==> src/rtl/order_register_decoder_if.sv <==
// Order register bus: serial order input, clear handshake, and the held
// decode (address, long flag, one-hot function lines).
interface order_register_decoder_if #(
   parameter int ADDR_WIDTH = 10
);
   logic                  order_start;
   logic                  order_bit_valid;
   logic                  order_bit;
   logic                  order_clear;
   logic                  order_ready;
   logic                  order_overrun;
   logic [ADDR_WIDTH-1:0] address;
   logic                  long_flag;
   logic op_p, op_q, op_w, op_e, op_r, op_t, op_y, op_u;
   logic op_i, op_o, op_j, op_pi, op_s, op_z, op_k, op_erase;
   logic op_blank, op_f, op_theta, op_d, op_phi, op_h, op_n, op_m;
   logic op_delta, op_l, op_x, op_g, op_a, op_b, op_c, op_v;

   modport master (
      output order_start, order_bit_valid, order_bit, order_clear,
      input  order_ready, order_overrun, address, long_flag,
      input  op_p, op_q, op_w, op_e, op_r, op_t, op_y, op_u,
      input  op_i, op_o, op_j, op_pi, op_s, op_z, op_k, op_erase,
      input  op_blank, op_f, op_theta, op_d, op_phi, op_h, op_n, op_m,
      input  op_delta, op_l, op_x, op_g, op_a, op_b, op_c, op_v
   );

   modport slave (
      input  order_start, order_bit_valid, order_bit, order_clear,
      output order_ready, order_overrun, address, long_flag,
      output op_p, op_q, op_w, op_e, op_r, op_t, op_y, op_u,
      output op_i, op_o, op_j, op_pi, op_s, op_z, op_k, op_erase,
      output op_blank, op_f, op_theta, op_d, op_phi, op_h, op_n, op_m,
      output op_delta, op_l, op_x, op_g, op_a, op_b, op_c, op_v
   );
endinterface

==> src/rtl/order_register_decoder.sv <==
// Serial-in order register and function decoder. Shifts a 17-bit order
// LSB-first, then holds address, long flag and a one-hot function decode
// until the execute phase releases it with order_clear.
module order_register_decoder #(
   parameter int ORDER_BITS = 17,
   parameter int ADDR_WIDTH = 10
) (
   input logic                     clk,
   input logic                     rst_n,
   order_register_decoder_if.slave bus
);
   localparam int CNT_W    = $clog2(ORDER_BITS);
   localparam int FUNC_W   = 5;
   localparam int NUM_OPS  = 1 << FUNC_W;
   localparam logic [CNT_W-1:0] LAST_BIT = CNT_W'(ORDER_BITS - 1);

   typedef enum logic [1:0] {IDLE, SHIFT, HOLD} state_t;

   state_t                  state_q, state_n;
   logic [CNT_W-1:0]        cnt_q, cnt_n;
   logic [ORDER_BITS-1:0]   sreg_q, sreg_n;
   logic                    ready_q, ready_n;
   logic                    overrun_q, overrun_n;
   logic [ADDR_WIDTH-1:0]   addr_q, addr_n;
   logic                    long_q, long_n;
   logic [NUM_OPS-1:0]      op_q, op_n;

   // State and output registers; everything visible is registered.
   always_ff @(posedge clk or negedge rst_n) begin
      if (!rst_n) begin
         state_q   <= IDLE;
         cnt_q     <= '0;
         sreg_q    <= '0;
         ready_q   <= 1'b0;
         overrun_q <= 1'b0;
         addr_q    <= '0;
         long_q    <= 1'b0;
         op_q      <= '0;
      end else begin
         state_q   <= state_n;
         cnt_q     <= cnt_n;
         sreg_q    <= sreg_n;
         ready_q   <= ready_n;
         overrun_q <= overrun_n;
         addr_q    <= addr_n;
         long_q    <= long_n;
         op_q      <= op_n;
      end
   end

   // Next-state: shift, restart on order_start, decode on the 17th bit,
   // release on order_clear (which may coincide with a new order's bit 0).
   always_comb begin
      state_n   = state_q;
      cnt_n     = cnt_q;
      sreg_n    = sreg_q;
      ready_n   = ready_q;
      overrun_n = 1'b0;
      addr_n    = addr_q;
      long_n    = long_q;
      op_n      = op_q;
      unique case (state_q)
         IDLE: begin
            if (bus.order_bit_valid && bus.order_start) begin
               sreg_n    = '0;
               sreg_n[0] = bus.order_bit;
               cnt_n     = CNT_W'(1);
               state_n   = SHIFT;
            end
         end
         SHIFT: begin
            if (bus.order_bit_valid) begin
               if (bus.order_start) begin
                  sreg_n    = '0;
                  sreg_n[0] = bus.order_bit;
                  cnt_n     = CNT_W'(1);
               end else begin
                  sreg_n[cnt_q] = bus.order_bit;
                  if (cnt_q == LAST_BIT) begin
                     state_n = HOLD;
                     cnt_n   = '0;
                     ready_n = 1'b1;
                     addr_n  = sreg_n[ADDR_WIDTH:1];
                     long_n  = sreg_n[0];
                     op_n    = '0;
                     op_n[sreg_n[ORDER_BITS-1 -: FUNC_W]] = 1'b1;
                  end else begin
                     cnt_n = cnt_q + CNT_W'(1);
                  end
               end
            end
         end
         HOLD: begin
            if (bus.order_clear) begin
               state_n = IDLE;
               ready_n = 1'b0;
               op_n    = '0;
               if (bus.order_bit_valid && bus.order_start) begin
                  sreg_n    = '0;
                  sreg_n[0] = bus.order_bit;
                  cnt_n     = CNT_W'(1);
                  state_n   = SHIFT;
               end
            end else if (bus.order_bit_valid) begin
               overrun_n = 1'b1;
            end
         end
         default: state_n = IDLE;
      endcase
   end

   assign bus.order_ready   = ready_q;
   assign bus.order_overrun = overrun_q;
   assign bus.address       = addr_q;
   assign bus.long_flag     = long_q;

   assign bus.op_p     = op_q[0];
   assign bus.op_q     = op_q[1];
   assign bus.op_w     = op_q[2];
   assign bus.op_e     = op_q[3];
   assign bus.op_r     = op_q[4];
   assign bus.op_t     = op_q[5];
   assign bus.op_y     = op_q[6];
   assign bus.op_u     = op_q[7];
   assign bus.op_i     = op_q[8];
   assign bus.op_o     = op_q[9];
   assign bus.op_j     = op_q[10];
   assign bus.op_pi    = op_q[11];
   assign bus.op_s     = op_q[12];
   assign bus.op_z     = op_q[13];
   assign bus.op_k     = op_q[14];
   assign bus.op_erase = op_q[15];
   assign bus.op_blank = op_q[16];
   assign bus.op_f     = op_q[17];
   assign bus.op_theta = op_q[18];
   assign bus.op_d     = op_q[19];
   assign bus.op_phi   = op_q[20];
   assign bus.op_h     = op_q[21];
   assign bus.op_n     = op_q[22];
   assign bus.op_m     = op_q[23];
   assign bus.op_delta = op_q[24];
   assign bus.op_l     = op_q[25];
   assign bus.op_x     = op_q[26];
   assign bus.op_g     = op_q[27];
   assign bus.op_a     = op_q[28];
   assign bus.op_b     = op_q[29];
   assign bus.op_c     = op_q[30];
   assign bus.op_v     = op_q[31];
endmodule

==> src/flat_wrapper.sv <==
// flat-port wrapper written by rule: the top's interface ports become plain ports
module order_register_decoder_flat 
#(
   parameter int ORDER_BITS = 17,
   parameter int ADDR_WIDTH = 10
)
  (clk, rst_n, bus_order_start, bus_order_bit_valid, bus_order_bit, bus_order_clear, bus_order_ready, bus_order_overrun, bus_address, bus_long_flag, bus_op_p, bus_op_q, bus_op_w, bus_op_e, bus_op_r, bus_op_t, bus_op_y, bus_op_u, bus_op_i, bus_op_o, bus_op_j, bus_op_pi, bus_op_s, bus_op_z, bus_op_k, bus_op_erase, bus_op_blank, bus_op_f, bus_op_theta, bus_op_d, bus_op_phi, bus_op_h, bus_op_n, bus_op_m, bus_op_delta, bus_op_l, bus_op_x, bus_op_g, bus_op_a, bus_op_b, bus_op_c, bus_op_v);
  order_register_decoder_if #(.ADDR_WIDTH(ADDR_WIDTH)) bus_i ();
  input logic clk;
  input logic rst_n;
  input wire logic [$bits(bus_i.order_start)-1:0] bus_order_start;
  input wire logic [$bits(bus_i.order_bit_valid)-1:0] bus_order_bit_valid;
  input wire logic [$bits(bus_i.order_bit)-1:0] bus_order_bit;
  input wire logic [$bits(bus_i.order_clear)-1:0] bus_order_clear;
  output wire logic [$bits(bus_i.order_ready)-1:0] bus_order_ready;
  output wire logic [$bits(bus_i.order_overrun)-1:0] bus_order_overrun;
  output wire logic [$bits(bus_i.address)-1:0] bus_address;
  output wire logic [$bits(bus_i.long_flag)-1:0] bus_long_flag;
  output wire logic [$bits(bus_i.op_p)-1:0] bus_op_p;
  output wire logic [$bits(bus_i.op_q)-1:0] bus_op_q;
  output wire logic [$bits(bus_i.op_w)-1:0] bus_op_w;
  output wire logic [$bits(bus_i.op_e)-1:0] bus_op_e;
  output wire logic [$bits(bus_i.op_r)-1:0] bus_op_r;
  output wire logic [$bits(bus_i.op_t)-1:0] bus_op_t;
  output wire logic [$bits(bus_i.op_y)-1:0] bus_op_y;
  output wire logic [$bits(bus_i.op_u)-1:0] bus_op_u;
  output wire logic [$bits(bus_i.op_i)-1:0] bus_op_i;
  output wire logic [$bits(bus_i.op_o)-1:0] bus_op_o;
  output wire logic [$bits(bus_i.op_j)-1:0] bus_op_j;
  output wire logic [$bits(bus_i.op_pi)-1:0] bus_op_pi;
  output wire logic [$bits(bus_i.op_s)-1:0] bus_op_s;
  output wire logic [$bits(bus_i.op_z)-1:0] bus_op_z;
  output wire logic [$bits(bus_i.op_k)-1:0] bus_op_k;
  output wire logic [$bits(bus_i.op_erase)-1:0] bus_op_erase;
  output wire logic [$bits(bus_i.op_blank)-1:0] bus_op_blank;
  output wire logic [$bits(bus_i.op_f)-1:0] bus_op_f;
  output wire logic [$bits(bus_i.op_theta)-1:0] bus_op_theta;
  output wire logic [$bits(bus_i.op_d)-1:0] bus_op_d;
  output wire logic [$bits(bus_i.op_phi)-1:0] bus_op_phi;
  output wire logic [$bits(bus_i.op_h)-1:0] bus_op_h;
  output wire logic [$bits(bus_i.op_n)-1:0] bus_op_n;
  output wire logic [$bits(bus_i.op_m)-1:0] bus_op_m;
  output wire logic [$bits(bus_i.op_delta)-1:0] bus_op_delta;
  output wire logic [$bits(bus_i.op_l)-1:0] bus_op_l;
  output wire logic [$bits(bus_i.op_x)-1:0] bus_op_x;
  output wire logic [$bits(bus_i.op_g)-1:0] bus_op_g;
  output wire logic [$bits(bus_i.op_a)-1:0] bus_op_a;
  output wire logic [$bits(bus_i.op_b)-1:0] bus_op_b;
  output wire logic [$bits(bus_i.op_c)-1:0] bus_op_c;
  output wire logic [$bits(bus_i.op_v)-1:0] bus_op_v;
  assign bus_i.order_start = bus_order_start;
  assign bus_i.order_bit_valid = bus_order_bit_valid;
  assign bus_i.order_bit = bus_order_bit;
  assign bus_i.order_clear = bus_order_clear;
  assign bus_order_ready = bus_i.order_ready;
  assign bus_order_overrun = bus_i.order_overrun;
  assign bus_address = bus_i.address;
  assign bus_long_flag = bus_i.long_flag;
  assign bus_op_p = bus_i.op_p;
  assign bus_op_q = bus_i.op_q;
  assign bus_op_w = bus_i.op_w;
  assign bus_op_e = bus_i.op_e;
  assign bus_op_r = bus_i.op_r;
  assign bus_op_t = bus_i.op_t;
  assign bus_op_y = bus_i.op_y;
  assign bus_op_u = bus_i.op_u;
  assign bus_op_i = bus_i.op_i;
  assign bus_op_o = bus_i.op_o;
  assign bus_op_j = bus_i.op_j;
  assign bus_op_pi = bus_i.op_pi;
  assign bus_op_s = bus_i.op_s;
  assign bus_op_z = bus_i.op_z;
  assign bus_op_k = bus_i.op_k;
  assign bus_op_erase = bus_i.op_erase;
  assign bus_op_blank = bus_i.op_blank;
  assign bus_op_f = bus_i.op_f;
  assign bus_op_theta = bus_i.op_theta;
  assign bus_op_d = bus_i.op_d;
  assign bus_op_phi = bus_i.op_phi;
  assign bus_op_h = bus_i.op_h;
  assign bus_op_n = bus_i.op_n;
  assign bus_op_m = bus_i.op_m;
  assign bus_op_delta = bus_i.op_delta;
  assign bus_op_l = bus_i.op_l;
  assign bus_op_x = bus_i.op_x;
  assign bus_op_g = bus_i.op_g;
  assign bus_op_a = bus_i.op_a;
  assign bus_op_b = bus_i.op_b;
  assign bus_op_c = bus_i.op_c;
  assign bus_op_v = bus_i.op_v;
  order_register_decoder #(.ORDER_BITS(ORDER_BITS), .ADDR_WIDTH(ADDR_WIDTH)) u_core (.clk(clk), .rst_n(rst_n), .bus(bus_i));
endmodule
==> config.mk <==
export PLATFORM = ihp-sg13g2
export DESIGN_NAME = order_register_decoder_flat
export DESIGN_NICKNAME = d
export VERILOG_FILES = /design/src/rtl/order_register_decoder_if.sv /design/src/rtl/order_register_decoder.sv /design/src/flat_wrapper.sv
export SDC_FILE = /design/constraint.sdc
export NUM_CORES = 1
export LEC_CHECK = 0
export BUFFER_PORTS_ARGS = -buffer_cell sg13g2_buf_1
export CAP_MARGIN = 25
export CORE_ASPECT_RATIO = 0.7
export CORE_MARGIN = 24
export CORE_UTILIZATION = 30
export CTS_BUF_LIST = sg13g2_buf_16
export CTS_CLUSTER_DIAMETER = 50
export DETAILED_ROUTE_END_ITERATION = 12
export SYNTH_ARGS = -nofsm -noshare
export SYNTH_HDL_FRONTEND = slang
export SYNTH_SLANG_ARGS = --single-unit
==> constraint.sdc <==
create_clock -name clk -period 1.25 [get_ports clk]
set_clock_uncertainty 0.15 [all_clocks]
set_input_delay 0.25 -clock clk [delete_from_list [all_inputs] [get_ports clk]]
set_output_delay 0.25 -clock clk [all_outputs]
set_load 0.02 [all_outputs]
==> ihp-sg13g2_excerpts/config.mk <==
# From ihp-sg13g2/config.mk (excerpt)
# The design's config.mk overrides what is set with ?=.
export DONT_USE_CELLS += \
sg13g2_lgcp_1 \
sg13g2_sighold \
sg13g2_slgcp_1 \
sg13g2_dfrbp_2
export CORE_MARGIN ?= 17.5
export PLACE_DENSITY ?= 0.65
export MIN_ROUTING_LAYER    ?= Metal2
export MAX_ROUTING_LAYER    ?= Metal5
==> ihp-sg13g2_excerpts/tech.lef <==
# From ihp-sg13g2/lef/sg13g2_tech.lef (excerpt)
LAYER Metal1
  TYPE ROUTING ;
  DIRECTION HORIZONTAL ;
  PITCH 0.42 ;
  WIDTH 0.16 ;
END Metal1
LAYER Metal2
  TYPE ROUTING ;
  DIRECTION VERTICAL ;
  PITCH 0.48 ;
  WIDTH 0.20 ;
END Metal2
LAYER Metal3
  TYPE ROUTING ;
  DIRECTION HORIZONTAL ;
  PITCH 0.42 ;
  WIDTH 0.20 ;
END Metal3
LAYER Metal4
  TYPE ROUTING ;
  DIRECTION VERTICAL ;
  PITCH 0.48 ;
  WIDTH 0.20 ;
END Metal4
LAYER Metal5
  TYPE ROUTING ;
  DIRECTION HORIZONTAL ;
  PITCH 0.42 ;
  WIDTH 0.20 ;
END Metal5
# From ihp-sg13g2/lef/sg13g2_stdcell.lef (excerpt)
SITE CoreSite
  CLASS CORE ;
  SIZE 0.48 BY 3.78 ;
END CoreSite
==> ihp-sg13g2_excerpts/setRC.tcl <==
# From ihp-sg13g2/setRC.tcl (excerpt)
# kohm/um and pF/um, for estimates until the routed wires are extracted.
set_layer_rc -layer Metal2 -resistance 2.53519E-03 -capacitance 1.69121E-04
set_layer_rc -layer Metal3 -resistance 1.54329E-03 -capacitance 1.82832E-04
set_layer_rc -layer Metal4 -resistance 6.31424E-04 -capacitance 1.66454E-04
set_layer_rc -layer Metal5 -resistance 6.84051E-04 -capacitance 8.57431E-05
set_wire_rc -signal -resistance 2.07259E-03 -capacitance 1.73072E-04
set_wire_rc -clock -resistance 2.48603E-03 -capacitance 1.44812E-04
==> ihp-sg13g2_excerpts/cells.lib <==
/* Parts of the Liberty data used for synthesis and timing (excerpt, values as in the source).
   Cells: for some kinds of gate, the type with the most instances after synthesis of the first run.
   It also covers part of the worst setup path after synthesis of the first run. Some of that path's
   arcs have their delay table, with only the index points near the path's slews and loads. Of an
   arc's conditions, only those that set its delay on the path are kept. Everything else is left
   out. */
/* ihp-sg13g2/lib/sg13g2_stdcell_typ_1p20V_25C.lib */
library (sg13g2_stdcell_typ_1p20V_25C) {
  delay_model : table_lookup;
  capacitive_load_unit (1,pf);
  leakage_power_unit : "1pW";
  time_unit : "1ns";
  voltage_unit : "1V";
  input_threshold_pct_fall : 50;
  input_threshold_pct_rise : 50;
  nom_temperature : 25;
  nom_voltage : 1.2;
  output_threshold_pct_fall : 50;
  output_threshold_pct_rise : 50;
  slew_lower_threshold_pct_fall : 20;
  slew_lower_threshold_pct_rise : 20;
  slew_upper_threshold_pct_fall : 80;
  slew_upper_threshold_pct_rise : 80;
  operating_conditions (sg13g2_stdcell_typ_1p20V_25C) {
    process : 1;
    temperature : 25;
    voltage : 1.2;
  }
  lu_table_template (TIMING_DELAY_7x7ds1) {
    variable_1 : input_net_transition;
    variable_2 : total_output_net_capacitance;
  }
  cell (sg13g2_and2_1) {
    area : 9.072;
    pin (X) {
      direction : "output";
      function : "(A*B)";
      timing () {
        related_pin : "A";
        timing_sense : positive_unate;
        timing_type : combinational;
        cell_rise (TIMING_DELAY_7x7ds1) {
          index_1 ("0.0186, 0.0966");
          index_2 ("0.001, 0.0234");
          values ( \
            "0.0662975, 0.135082", \
            "0.0984872, 0.168245" \
          );
        }
      }
    }
    pin (A) {
      direction : "input";
      capacitance : 0.00254256;
    }
    pin (B) {
      direction : "input";
      capacitance : 0.00253612;
    }
  }
  cell (sg13g2_buf_1) {
    area : 7.2576;
    pin (X) {
      direction : "output";
      function : "A";
      timing () {
        related_pin : "A";
        timing_sense : positive_unate;
        timing_type : combinational;
        cell_rise (TIMING_DELAY_7x7ds1) {
          index_1 ("0.0186, 0.0966");
          index_2 ("0.001, 0.0234");
          values ( \
            "0.0497009, 0.115315", \
            "0.0829743, 0.149228" \
          );
        }
      }
    }
    pin (A) {
      direction : "input";
      capacitance : 0.00226339;
    }
  }
  cell (sg13g2_dfrbpq_1) {
    area : 48.9888;
    cell_leakage_power : 510.516;
    pin (Q) {
      direction : "output";
      function : "IQ";
      timing () {
        related_pin : "CLK";
        timing_sense : non_unate;
        timing_type : rising_edge;
        cell_fall (TIMING_DELAY_7x7ds1) {
          index_1 ("0.0186, 0.0966");
          index_2 ("0.001, 0.0234");
          values ( \
            "0.154285, 0.209118", \
            "0.191894, 0.246853" \
          );
        }
      }
    }
    pin (CLK) {
      direction : "input";
      capacitance : 0.00276968;
    }
    pin (D) {
      direction : "input";
      capacitance : 0.00141962;
    }
    pin (RESET_B) {
      direction : "input";
      capacitance : 0.00508666;
    }
    ff (IQ,IQN) {
      clear : "RESET_B'";
      clocked_on : "CLK";
      next_state : "D";
    }
  }
  cell (sg13g2_mux2_1) {
    area : 18.144;
    pin (X) {
      direction : "output";
      function : "(!S*A0)+(S*A1)";
      timing () {
        related_pin : "S";
        timing_sense : negative_unate;
        timing_type : combinational;
        when : "(A0 * !A1)";
        cell_fall (TIMING_DELAY_7x7ds1) {
          index_1 ("0.0186, 0.0966, 0.174, 0.3294");
          index_2 ("0.001, 0.0234");
          values ( \
            "0.138607, 0.204684", \
            "0.171992, 0.237997", \
            "0.193266, 0.259153", \
            "0.223782, 0.289763" \
          );
        }
      }
    }
    pin (A0) {
      direction : "input";
      capacitance : 0.00278055;
    }
    pin (A1) {
      direction : "input";
      capacitance : 0.00288461;
    }
    pin (S) {
      direction : "input";
      capacitance : 0.00505031;
    }
  }
  cell (sg13g2_nand2_1) {
    area : 7.2576;
    cell_leakage_power : 81.2456;
    pin (Y) {
      direction : "output";
      function : "!(A*B)";
    }
    pin (A) {
      direction : "input";
      capacitance : 0.00288593;
    }
    pin (B) {
      direction : "input";
      capacitance : 0.00297812;
    }
  }
  cell (sg13g2_nor3_2) {
    area : 16.3296;
    pin (Y) {
      direction : "output";
      function : "!(A+B+C)";
      timing () {
        related_pin : "A";
        timing_sense : negative_unate;
        timing_type : combinational;
        cell_rise (TIMING_DELAY_7x7ds1) {
          index_1 ("0.0186, 0.0966");
          index_2 ("0.001, 0.0468");
          values ( \
            "0.0698204, 0.274513", \
            "0.0948904, 0.301871" \
          );
        }
      }
    }
    pin (A) {
      direction : "input";
      capacitance : 0.00575969;
    }
    pin (B) {
      direction : "input";
      capacitance : 0.0057518;
    }
    pin (C) {
      direction : "input";
      capacitance : 0.00557185;
    }
  }
  cell (sg13g2_o21ai_1) {
    area : 9.072;
    cell_leakage_power : 126.64;
    pin (Y) {
      direction : "output";
      function : "!((A1+A2)*B1)";
    }
    pin (A1) {
      direction : "input";
      capacitance : 0.00337155;
    }
    pin (A2) {
      direction : "input";
      capacitance : 0.0033406;
    }
    pin (B1) {
      direction : "input";
      capacitance : 0.00320963;
    }
  }
}
[Word-level counts from Yosys, hierarchy flattened]
Cells that the tools add are included.
Cells by class
  add/sub/neg operators: 1
  multiply operators: 0
  div/mod/pow operators: 0
  magnitude comparators: 4
  equality and inequality tests: 8
  shifts and indexed selects: 0
  muxes and demuxes: 36
  bitwise operators: 1
  reductions and logical operators: 10
Operator list (count)
  2-to-1 mux 32 bit: 4
  2-to-1 mux 17 bit: 4
  one-hot mux 32 bit (2 select lines): 1
  one-hot mux 17 bit (3 select lines): 1
  2-to-1 mux 5 bit: 5
  bitwise mux 17 bit: 1
  one-hot mux 5 bit (3 select lines): 1
  less-than comparator 5 x 6 -> 1 bit, second input constant: 2
  demux 1 bit (select 5 bit): 2
  greater-or-equal comparator 5 x 1 -> 1 bit, second input constant: 2
  2-to-1 mux 1 bit: 10
  2-to-1 mux 2 bit: 5
  AND reduction 5 bit: 2
  != test 2 bit, second input constant: 3
  one-hot mux 2 bit (3 select lines): 1
  adder 5 x 1 -> 5 bit, second input constant: 1
  equality test 5 bit, second input constant: 1
  != test 2 x 1 -> 1 bit, second input constant: 2
  AND reduction 4 bit: 1
  logical AND 1 bit: 3
  AND reduction 3 bit: 1
  nonzero test 3 bit: 1
  equality test 2 x 1 -> 1 bit, second input constant: 1
  equality test 2 bit, second input constant: 1
  other kinds (4): 4
Word-level totals
  bits in registers: 69
  latch bits: 0
  RAM bits: 0
  bits in read-only memories: 0
  input port bits: 6
  output and inout bits: 45
  logic and storage cells: 68
  memories: 0

[Depth between registers and ports, before layout]
Gate-level depths: netlist of the first run.
  depth in word-level cells: 13
  gate-level depth with buffers: 8
  mapped depth without buffers: 5

[Worst setup path before layout of the first run]
OpenSTA, ideal clock, no wires.
  path kind: register -> register
  start point: reg u_core.cnt_q[1]
  end point: reg u_core.addr_q[0] (netlist: u_core.bus.address[0])
  setup time: 0.122 ns
  arrival: 1.118 ns
  data required time: 0.978 ns
  path slack: -0.140 ns
  stages on the path, launching flop included: 8
  path buffers: 3
  period minus slack after synthesis: 1.390 ns
  path through: dfrbpq_1 nor3_2 and3_1 buf_1 and2_1 buf_8 buf_2 mux2_1
On the way
  cells in the longest elaborated chain, start to end: 5
  elaborated cells on any way between the ends: 8
  those cells by class: order compare (2); eq/ne (1); mux (3); reduce/logical (2)
RTL lines
  start: declaration: RTL line order_register_decoder.sv:20  | logic [CNT_W-1:0] cnt_q, cnt_n;
  start signal: assignment: RTL line order_register_decoder.sv:41  | cnt_q <= cnt_n;
  less-than comparator 5 x 6 -> 1 bit (not written as such) / greater-or-equal comparator 5 x 1 -> 1 bit (equally long branches): RTL line order_register_decoder.sv:78  | sreg_n[cnt_q] = bus.order_bit;
  logical AND 1 bit (not written as such): RTL line order_register_decoder.sv:78
  2-to-1 mux 1 bit (not written as such): RTL line order_register_decoder.sv:78
  demux 1 bit (select 5 bit): RTL line order_register_decoder.sv:78
  bitwise mux 17 bit: RTL line order_register_decoder.sv:78
  end signal: assignment: RTL line order_register_decoder.sv:45  | addr_q <= addr_n;
  end: declaration: RTL line order_register_decoder.sv:24  | logic [ADDR_WIDTH-1:0] addr_q, addr_n;
Parallel ways exist; a longest one is shown, timed or not.
A chain may end at the register's enable or synchronous reset.

[Final worst setup path of the first run]
  start point: reg u_core.cnt_q[3]
  end point: reg u_core.op_q[30]
On the way
  cells in the longest elaborated chain, start to end: 13
  elaborated cells on any way between the ends: 18
  those cells by class: order compare (4); eq/ne (2); mux (9); reduce/logical (3)
RTL lines
  less-than comparator 5 x 6 -> 1 bit (not written as such) / greater-or-equal comparator 5 x 1 -> 1 bit (equally long branches): RTL line order_register_decoder.sv:78
  logical AND 1 bit (not written as such): RTL line order_register_decoder.sv:78
  2-to-1 mux 1 bit (not written as such): RTL line order_register_decoder.sv:78
  demux 1 bit (select 5 bit): RTL line order_register_decoder.sv:78
  bitwise mux 17 bit: RTL line order_register_decoder.sv:78
  less-than comparator 5 x 6 -> 1 bit (not written as such) / greater-or-equal comparator 5 x 1 -> 1 bit (equally long branches): RTL line order_register_decoder.sv:86  | op_n[sreg_n[ORDER_BITS-1 -: FUNC_W]] = 1'b1;
  logical AND 1 bit (not written as such): RTL line order_register_decoder.sv:86
  2-to-1 mux 1 bit (not written as such): RTL line order_register_decoder.sv:86
  demux 1 bit (select 5 bit): RTL line order_register_decoder.sv:86
  2-to-1 mux 32 bit: RTL line order_register_decoder.sv:79  | if (cnt_q == LAST_BIT) begin
  2-to-1 mux 32 bit: RTL line order_register_decoder.sv:73  | if (bus.order_start) begin
  2-to-1 mux 32 bit: RTL line order_register_decoder.sv:72  | if (bus.order_bit_valid) begin
  one-hot mux 32 bit (2 select lines): RTL line order_register_decoder.sv:62  | unique case (state_q)
  end signal: assignment: RTL line order_register_decoder.sv:47  | op_q <= op_n;
  end: declaration: RTL line order_register_decoder.sv:26  | logic [NUM_OPS-1:0] op_q, op_n;
Parallel ways exist; a longest one is shown, timed or not. The select of a mux whose other input is x is not followed.

[Use of the excerpt's cells after synthesis of the first run]
Cells by type
  o21ai_1: count 80, total area 725.8 um^2
  dfrbpq_1: count 68, total area 3331.2 um^2
  nand2_1: count 53, total area 384.7 um^2
  mux2_1: count 22, total area 399.2 um^2
  buf_1: count 12, total area 87.1 um^2
  and2_1: count 6, total area 54.4 um^2
  nor3_2: count 1, total area 16.3 um^2
  types not in the excerpt (18): count 104, total area 955.8 um^2
  total: count 346, total area 5954.5 um^2

[Worst setup path after synthesis of the first run, arc by arc]
OpenSTA, ideal clock, no wires.
Start of the path
  path kind: register -> register
  launch clock arrival: 0.0000 ns
Arcs
  dfrbpq_1: arc CLK -> Q, edge in and out rise -> fall, slew at the input 0.0000 ns, fanout 7, load capacitance 0.0211 pF, cell delay 0.1944 ns, arrival at the output 0.1944 ns
  nor3_2: arc A -> Y, edge in and out fall -> rise, slew at the input 0.0720 ns, fanout 4, load capacitance 0.0114 pF, cell delay 0.1338 ns, arrival at the output 0.3282 ns
  and3_1: arc C -> X, edge in and out rise -> rise, slew at the input 0.1126 ns, fanout 1, load capacitance 0.0023 pF, cell delay 0.1407 ns, arrival at the output 0.4689 ns
  buf_1: arc A -> X, edge in and out rise -> rise, slew at the input 0.0304 ns, fanout 7, load capacitance 0.0215 pF, cell delay 0.1149 ns, arrival at the output 0.5839 ns
  and2_1: arc A -> X, edge in and out rise -> rise, slew at the input 0.0963 ns, fanout 2, load capacitance 0.0116 pF, cell delay 0.1314 ns, arrival at the output 0.7153 ns
  buf_8: arc A -> X, edge in and out rise -> rise, slew at the input 0.0648 ns, fanout 10, load capacitance 0.0333 pF, cell delay 0.0910 ns, arrival at the output 0.8063 ns
  buf_2: arc A -> X, edge in and out rise -> rise, slew at the input 0.0319 ns, fanout 10, load capacitance 0.0488 pF, cell delay 0.1356 ns, arrival at the output 0.9419 ns
  mux2_1: arc S -> X, edge in and out rise -> fall, slew at the input 0.1082 ns, fanout 1, load capacitance 0.0014 pF, cell delay 0.1764 ns, arrival at the output 1.1183 ns
End of the path
  arrival: 1.1183 ns
  data required time: 0.9779 ns
  path slack: -0.1404 ns

==> impl_metrics.csv, run 1 <==
group,metric,value,unit
setup_path,cp.buffers_inverters,3,
run_status,status,"complete, but fails checks",
setup_path,crit_path_end_kind,"register",
synthesis,yosysSeqAreaShare,55.94,%
route,routed-wl-metal3,6813,um
die,die_w,216.4,um
synthesis,syn_area,5955,sq um
synthesis,synth_seq_cells,68,
clock_network,path_clk_slew,0.02,ns
route,metal2Wirelength,6564,um
route,ant_nets,0,
final_layout,final_common_cell,"buf_1",
setup_path,ff2ff_setup_slack,-0.12,ns
grt,grt_max_degree,17,
power,powerDensity,742.6,nW/um^2
synthesis,yosysWarnings,1,
sta,fin_ws,-0.1208,ns
grt,grt_usage,5.061,%
placed_design,post-dp-hpwl,10680,um
route,drt-pass1-iter-count,4,
sta,clock.fmax,0.7295,GHz
sta,hold_viol,0,
final_layout,nets,518,
final_layout,drive_above_1_share,18.77,%
setup_path,crit_type,"register to register",
clock_network,clock_latency,0.21,ns
clock_network,htree_levels,4,
run_status,violations,"fanout limit, setup timing",
power,leakage,734.4,nW
setup_path,ff2ff_path_depth,8,
hold_path,hp-start,"bus_order_clear",
final_layout,final_util,43.53,%
clock_network,cts_root_buf,"buf_16",
sta,finalSetupViolations,45,
die,fp.dieH,165.9,um
setup_path,crit_chain,"nor3_2, buf_2, nand3_1, buf_4, a22oi_1, nand3b_1, buf_4, o21ai_1",
synthesis,mappedNetlistNets,352,
setup_path,crit_path_frequent_cell,"buf_4",
sta,finalMaxSlewViolations,0,
sta,period_share,109.7,%
clock_network,cts_sinks,68,
synthesis,ys_types,25,
grt,antenna_found_initial,0,
grt,grt_pass1_vias,3183,
clock_network,clock_path_buffers,2,
die,core_area,19050,sq um
die,initial_core_util,31.26,%
final_layout,final_cell_mix,"111 x buf_1, 80 x o21ai_1, 63 x dfrbpq_1",
sta,min_period,1.371,ns
route,finalWirelength,13720,um
die,well_tap_count,0,
die,row_count,30,
setup_path,r2r_start,"u_core.cnt_q[3]$_DFFE_PN0P_",
sta,worstMarginPinSlew,0.2325,ns
grt,grt_pass1_wl,20900,um
route,route.metal4.wl,347,um
placed_design,place_ws,-0.1688,ns
die,die_area,35890,sq um
placed_design,io_buffers,50,
hold_path,hold_class,"input port to register",
setup_path,slowest_delay,0.21,ns
run,maxCapViolCount,0,
setup_path,crit_family,"simple AND/OR/NAND/NOR gates",
route,wl_per_cell,26.29,um
setup_path,worst_path_max_delay_cell,"dfrbpq_2",
power,ir_drop,9338,uV
setup_path,crit_required,1.18,ns
route,highest_layer,"Metal4",
clock_network,numCtsBuffers,17,
placed_design,gp_congestion,0.4840,
synthesis,syn_inst,346,
setup_path,path_max_fanout,7,
route,avgViaCountPerCell,5.929,
route,drtIter0Drc,171,
route,drc,0,
route,vias,3095,
clock_network,cts_tree,"done",
setup_path,critPathLaunchType,"register",
synthesis,syn_avg_cell_area,17.21,sq um
final_layout,diodes,0,
setup_path,arrival,1.30,ns
sta,slew_headroom,90.73,%
sta,drv_fanout,1,
hold_path,worstHoldEndpoint,"u_core.bus.order_overrun$_DFF_PN0_",
final_layout,area_growth,39.27,%
sta,rsz0062_at_grt,"true",
hold_path,hold_depth,2,
grt,grt.overflow.total,0,
die,io_pins,51,
setup_path,r2r_end,"u_core.op_q[30]$_DFFE_PN0P_",
## per-layer routing
metal / track usage (%) / vias up
Metal2: 11.32 / 1421
Metal5: 0 / -
Metal3: 9.116 / 74
Metal1: - / 1600
Metal4: 0 / 0
## registers in the layout (all words and copies together), names as in the netlist
name                      flops
u_core.op_q                  32
u_core.sreg_q                16
u_core.bus.address           10
u_core.cnt_q                  5
u_core.state_q                2
u_core.bus.long_flag          1
u_core.bus.order_overrun      1
u_core.bus.order_ready        1
## report_power, final
group | internal, W | switching, W
clock | 0.00199 | 0.000795
sequential | 0.00300 | 0.0000273
combinational | 0.000155 | 0.000196
## how the worst max path moves through the flow
stage | start | end | slack [ns] | depth (start not counted)
floorplan | bus_order_start | u_core.op_q[10]$_DFFE_PN0P_ | -0.08 | 5
global placement | u_core.cnt_q[4]$_DFFE_PN0P_ | u_core.bus.address[9]$_DFFE_PN0P_ | -0.15 | 6
detailed placement | u_core.cnt_q[4]$_DFFE_PN0P_ | u_core.op_q[30]$_DFFE_PN0P_ | -0.17 | 6
CTS | u_core.cnt_q[1]$_DFFE_PN0P_ | u_core.op_q[2]$_DFFE_PN0P_ | -0.09 | 7
global route | u_core.cnt_q[3]$_DFFE_PN0P_ | u_core.op_q[29]$_DFFE_PN0P_ | -0.18 | 8
finish | u_core.cnt_q[3]$_DFFE_PN0P_ | u_core.op_q[30]$_DFFE_PN0P_ | -0.12 | 8
## metrics by stage
stage	area, sq um	TNS [ns]	power (W)	instances	hold WS [ns]
finish	8294	-3.450	0.006159	522	0.06965
global route	8294	-5.798	0.006319	522	0.06320
CTS	8185	-1.792	0.006159	520	0.05266
detailed placement	7194	-6.899	0.003340	480	0.1258
global placement	7194	-6.027	0.003331	480	0.1211
floorplan	5993	-2.165	0.003196	346	0.1126
## kinds of logic after synthesis
family | synth area share [%]
AOI/OAI and AO/OA | 15.17
and+or+nand+nor | 18.31
DFF | 55.94
muxes | 6.704
buffers and inverters | 3.870
## synthesized netlist by cell type
cell	n	share of area, %
o21ai_1	80	12
a21o_1	2	0.43
and3_1	3	0.64
nand3b_1	2	0.43
dfrbpq_1	68	56
inv_1	17	1.6
mux2_1	22	6.7
or3_1	4	0.85
nand2_1	53	6.5
nor3_2	1	0.27
nor3_1	7	1.1
buf_2	3	0.46
buf_8	1	0.40
and2_1	6	0.91
nor2b_1	11	1.7
nand4_1	1	0.18
nor4_2	1	0.37
nor2_1	8	0.98
a21oi_1	6	0.91
and3_2	1	0.21
nand2b_1	6	0.91
or2_1	2	0.30
buf_1	12	1.5
a22oi_1	9	1.6
nand3_1	20	3.0
## what timing repair did
item	CTS	global route
setup endpoints to repair	54	62
resized for setup	17	25
hold endpoints to repair	0	0
hold buffers	0	0
setup buffers	12	4
pin swaps	25	20
## final cells by class
type	instances	area, sq um
clock buffer	17	771.1
clock inverter	12	65.32
fill	1132	10760
inverter	17	96.16
multi-input combinational	245	2471
sequential	68	3340
timing repair buffer	163	1550
## worst register-to-register path: stages (launching register included)
cell and delay [ns]:
dfrbpq_2 0.21, nor3_2 0.14, buf_2 0.11, nand3_1 0.07, buf_4 0.10, a22oi_1 0.11
nand3b_1 0.13, buf_4 0.11, o21ai_1 0.10
Power figures use the tool's default switching activity.
==> run 2: changes to the inputs <==
==> constraint.sdc (replaced) <==
create_clock -name clk -period 1.25 [get_ports clk]
set_clock_uncertainty 0.15 [all_clocks]
set_input_delay 0.1875 -clock clk [delete_from_list [all_inputs] [get_ports clk]]
set_output_delay 0.1875 -clock clk [all_outputs]
set_load 0.02 [all_outputs]
==> run 2 against run 1 <==
Effect of this change: the flow still finishes with violations (fanout limit, setup timing); combinational power hardly changed; critical path depth down 2; sequential power about the same; sequential share of layout area down 0.38 points; non-clock buffer count increased by 5; clock-buffer cell count did not move; register-to-register slack about the same; first-iteration DRC count shrank 1.8%.
==> impl_metrics.csv, run 2 (synthesized netlist as in run 1, its figures left out) <==
group,metric,value,unit
run_status,status,"complete, but fails checks",
run_status,violations,"fanout limit, setup timing",
placed_design,io_buffers,50,
grt,grt_usage,5.159,%
die,row_count,30,
route,vias,3042,
grt,antenna_found_initial,0,
sta,clock.fmax,0.7362,GHz
die,core_area,19050,sq um
setup_path,path_max_fanout,6,
setup_path,arrival,1.29,ns
clock_network,clock_latency,0.21,ns
die,die_area,35890,sq um
setup_path,critPathLaunchType,"register",
sta,finalMaxSlewViolations,0,
setup_path,crit_required,1.18,ns
die,well_tap_count,0,
final_layout,nFillCells,1125,
power,powerDensity,735.0,nW/um^2
die,die_w,216.4,um
sta,worstMarginPinSlew,0.2231,ns
clock_network,cts_tree,"done",
clock_network,htree_levels,4,
setup_path,crit_type,"register to register",
final_layout,largest_reg_flops,32,
sta,min_period,1.358,ns
clock_network,numCtsBuffers,17,
route,metal2Wirelength,6800,um
final_layout,final_util,43.97,%
placed_design,place_inst,475,
setup_path,ff2ff_setup_slack,-0.11,ns
power,leakage,733.2,nW
clock_network,clock_path_buffers,2,
route,routed-wl-metal3,6720,um
route,wl_per_cell,26.17,um
clock_network,path_clk_slew,0.02,ns
final_layout,drive_above_1_share,15.56,%
final_layout,diodes,0,
route,ant_nets,0,
sta,finalSetupViolations,46,
setup_path,crit_path_end_kind,"register",
final_layout,regMostFlops,"u_core.op_q",
die,fp.dieH,165.9,um
grt,grt_pass1_wl,21250,um
route,route.metal4.wl,268,um
route,finalWirelength,13790,um
clock_network,holdBufCountCts,0,
clock_network,cts_sinks,68,
hold_path,hold_class,"input port to register",
placed_design,gp_congestion,0.4761,
route,drc,0,
route,avgViaCountPerCell,5.772,
final_layout,nets,523,
sta,slew_headroom,91.10,%
route,drt-pass1-iter-count,4,
sta,hold_viol,0,
grt,grt.overflow.total,0,
placed_design,post-dp-hpwl,10280,um
power,ir_drop,20870,uV
run,maxCapViolCount,0,
final_layout,area_growth,40.68,%
route,drtIter0Drc,168,
clock_network,cts_root_buf,"buf_16",
sta,tns,-2.682,ns
die,io_pins,51,
final_layout,final_cell_mix,"125 x buf_1, 80 x o21ai_1, 62 x dfrbpq_1",
sta,fin_ws,-0.1083,ns
die,initial_core_util,31.26,%
sta,drv_fanout,1,
grt,grt_pass1_vias,3198,
grt,grt_max_degree,17,
final_layout,final_cell_count_no_fill,527,
final_layout,final_common_cell,"buf_1",
sta,rsz0062_at_grt,"true",
sta,period_share,108.7,%
run 2: cell types whose count changed in the layout (fill, tap and decap cells not counted), sizes merged:
cell  delta
buf      +5
run 2: routing by layer:
| metal | track usage, % | vias up | part of all wire (%) |
|---|---|---|---|
| Metal5 | 0 | - | 0 |
| Metal4 | 0 | 0 | 1.9 |
| Metal3 | 9.125 | 53 | 49 |
| Metal2 | 11.76 | 1378 | 49 |
| Metal1 | - | 1611 | - |
run 2: critical path: stages (launching register included):
cell,delay (ns)
dfrbpq_2,0.22
nor2b_1,0.14
nand3_1,0.17
mux2_1,0.20
buf_1,0.10
nand3_1,0.13
o21ai_1,0.12
run 2: layout make-up:
cell class | count | area (sq um) | share of cell area [%]
Inverter | 17 | 94.35 | 1.126
Multi-Input combinational cell | 245 | 2442 | 29.15
Sequential cell | 68 | 3342 | 39.90
Clock inverter | 12 | 65.32 | 0.7797
Clock buffer | 17 | 771.1 | 9.205
Timing Repair Buffer | 168 | 1662 | 19.84
run 2: where the power goes:
part / internal, W / total (W) / switching, W
sequential: 0.00300 / 0.00302 / 0.0000249
combinational: 0.000155 / 0.000348 / 0.000193
clock: 0.00199 / 0.00278 / 0.000798
run 2: timing repair:
| item | in CTS | in global routing |
|---|---|---|
| gates resized for setup | 17 | 12 |
| pin swaps | 22 | 29 |
| setup buffers | 17 | 11 |
| setup endpoints to repair | 49 | 55 |
run 2: final timing paths:
kind / start / to / cells past startpoint
min in group asynchronous: rst_n / u_core.sreg_q[7]$_DFFE_PN0P_ / 1
hold reg to reg: u_core.op_q[21]$_DFFE_PN0P_ / u_core.op_q[21]$_DFFE_PN0P_ / 2
setup / recovery: u_core.cnt_q[3]$_DFFE_PN0P_ / u_core.op_q[17]$_DFFE_PN0P_ / 6
max in group asynchronous: rst_n / u_core.cnt_q[4]$_DFFE_PN0P_ / 2
setup reg to reg: u_core.cnt_q[3]$_DFFE_PN0P_ / u_core.op_q[17]$_DFFE_PN0P_ / 6
hold / removal: bus_order_clear / u_core.bus.order_overrun$_DFF_PN0_ / 2
run 2: metrics by stage:
| step | hold WS [ns] | cell area, sq um | total power (W) | worst slack [ns] |
|---|---|---|---|---|
| floorplan | 0.09564 | 5993 | 0.003196 | -0.04998 |
| global placement | 0.1212 | 7194 | 0.003336 | -0.1200 |
| detailed placement | 0.1261 | 7194 | 0.003343 | -0.1757 |
| CTS | 0.005423 | 8285 | 0.006165 | -0.07397 |
| global route | 0.01390 | 8377 | 0.006316 | -0.1700 |
| finish | 0.02262 | 8377 | 0.006157 | -0.1083 |
==> run 3: changes to the inputs <==
--- a/config.mk
+++ b/config.mk
@@ -13,6 +13,7 @@
 export CTS_BUF_LIST = sg13g2_buf_16
 export CTS_CLUSTER_DIAMETER = 50
 export DETAILED_ROUTE_END_ITERATION = 12
+export SETUP_SLACK_MARGIN = 0.5
 export SYNTH_ARGS = -nofsm -noshare
 export SYNTH_HDL_FRONTEND = slang
 export SYNTH_SLANG_ARGS = --single-unit
==> run 3 against run 2 <==
Effect of this change: the run still ends with fanout limit, setup timing unresolved; largest power group unchanged; routed wire length grew 15%; critical path depth up 1; global-route usage is 0.64 points higher; critical endpoint is now u_core.bus.address[4]$_DFFE_PN0P_; critical path type unchanged; sequential power hardly changed; via count increased by 13%; fmax decreased by 2.2%.
==> impl_metrics.csv, run 3 (synthesized netlist as in run 1, its figures left out) <==
group,metric,value,unit
run_status,status,"complete, but fails checks",
run_status,violations,"fanout limit, setup timing",
placed_design,post-dp-hpwl,10590,um
setup_path,ff2ff_setup_slack,-0.14,ns
final_layout,drive_above_1_share,36.32,%
setup_path,r2r_end,"u_core.bus.address[4]$_DFFE_PN0P_",
clock_network,path_clk_slew,0.03,ns
power,p_total,0.006280,W
setup_path,path_max_fanout,7,
setup_path,worst_path_max_delay_cell,"dfrbpq_2",
setup_path,crit_path_end_kind,"register",
power,powerDensity,642.0,nW/um^2
placed_design,place_area,7111,sq um
route,drt-pass1-iter-count,4,
sta,min_period,1.389,ns
grt,grt.overflow.total,0,
die,core_area,19050,sq um
placed_design,io_buffers,50,
final_layout,final_common_cell,"buf_1",
setup_path,critPathLaunchType,"register",
grt,grt_max_degree,17,
route,wl_per_cell,26.75,um
sta,clock.fmax,0.7201,GHz
hold_path,worstHoldEndpoint,"u_core.bus.order_overrun$_DFF_PN0_",
setup_path,crit_path_frequent_cell,"buf_1",
die,io_pins,51,
grt,grt_pass1_wl,23820,um
clock_network,cts_tree,"done",
final_layout,final_cell_mix,"118 x buf_1, 80 x o21ai_1, 61 x buf_8",
hold_path,hold_class,"input port to register",
grt,grt_pass1_vias,3453,
run,maxCapViolCount,0,
sta,worstMarginPinSlew,0.1771,ns
route,drtIter0Drc,193,
die,row_count,30,
setup_path,r2r_start,"u_core.cnt_q[2]$_DFFE_PN0P_",
hold_path,hp-start,"bus_order_clear",
sta,tns,-3.922,ns
die,well_tap_count,0,
final_layout,largest_reg_flops,32,
clock_network,clock_latency,0.21,ns
power,ir_drop,13590,uV
placed_design,gp_congestion,0.4831,
route,finalWirelength,15840,um
route,avgViaCountPerCell,5.787,
clock_network,numCtsBuffers,17,
power,leakage,684.3,nW
final_layout,area_growth,64.26,%
die,die_area,35890,sq um
clock_network,cts_sinks,68,
setup_path,crit_required,1.20,ns
final_layout,diodes,0,
sta,period_share,111.1,%
clock_network,cts_root_buf,"buf_16",
clock_network,htree_levels,4,
die,fp.dieH,165.9,um
route,ant_nets,0,
setup_path,arrival,1.33,ns
sta,hold_viol,0,
sta,holdWs,0.03515,ns
sta,finalMaxSlewViolations,0,
sta,rsz0062_at_grt,"true",
final_layout,final_cell_area,9781,sq um
placed_design,place_ws,-0.1316,ns
grt,grt_usage,5.802,%
setup_path,cp.buffers_inverters,3,
final_layout,regMostFlops,"u_core.op_q",
clock_network,clock_path_buffers,2,
setup_path,ff2ff_path_depth,7,
grt,antenna_found_initial,0,
sta,fin_ws,-0.1388,ns
setup_path,crit_chain,"nor3_2, and3_2, and2_2, buf_1, buf_1, buf_8, mux2_1",
final_layout,nets,585,
sta,drv_fanout,1,
die,initial_core_util,31.26,%
die,die_w,216.4,um
setup_path,crit_type,"register to register",
hold_path,hold_depth,2,
sta,slew_headroom,92.94,%
setup_path,slowest_delay,0.21,ns
sta,finalSetupViolations,49,
setup_path,crit_family,"simple AND/OR/NAND/NOR gates",
route,drc,0,
route,vias,3426,
-- run 3: final cells by class --
cell class              instances  area [sq um]
multi-input cells             245          2522
clock buffers                  17         771.1
inverters                      17         94.35
repair buffers                230          2887
clock inverters                15         81.65
fillers                      1030          9270
flip-flops and latches         68          3426
-- run 3: timing repair --
item / in CTS / in global routing
setup buffers: 53 / 31
endpoints found under the hold margin: 0 / 0
setup endpoints to repair: 113 / 121
gates cloned: 0 / 0
hold buffers: 0 / 0
pin swaps: 44 / 40
resized for setup: 180 / 30
-- run 3: layer usage --
layer	wire [um]	up-vias	track usage (%)
Metal2	8115	1604	14.02
Metal4	446	0	0
Metal1	-	1735	-
Metal5	0	-	0
Metal3	7275	87	9.634
-- run 3: worst reg2reg max path: cells and delay by family, from the launching register on --
kind | cells | stage delay, ns
buffers and inverters | 3 | 0.29
DFF | 1 | 0.21
muxes | 1 | 0.15
and+or+nand+nor | 3 | 0.49
-- run 3: where the power goes --
part	internal [W]	total (W)	switching, W
Clock	0.00200	0.00284	0.000841
Combinational	0.000196	0.000412	0.000216
Sequential	0.00301	0.00303	0.0000247
Total	0.00520	0.00628	0.00108
-- run 3: worst max path at each step --
stage	from	end	slack, ns	cells past startpoint
after global placement	bus_order_start	u_core.op_q[30]$_DFFE_PN0P_	-0.12	8
after detailed placement	bus_order_start	u_core.op_q[16]$_DFFE_PN0P_	-0.13	8
after floorplan	u_core.cnt_q[2]$_DFFE_PN0P_	u_core.op_q[10]$_DFFE_PN0P_	-0.05	7
after global routing	u_core.cnt_q[3]$_DFFE_PN0P_	u_core.op_q[27]$_DFFE_PN0P_	-0.23	7
after CTS	u_core.cnt_q[1]$_DFFE_PN0P_	u_core.op_q[3]$_DFFE_PN0P_	-0.07	7
final	u_core.cnt_q[2]$_DFFE_PN0P_	u_core.bus.address[4]$_DFFE_PN0P_	-0.14	7
-- run 3: per-stage QoR --
stage	instances	util [%]
after floorplan	346	-
after global placement	476	37.32
after detailed placement	476	37.32
after CTS	561	49.45
after global routing	592	51.34
final	592	51.34
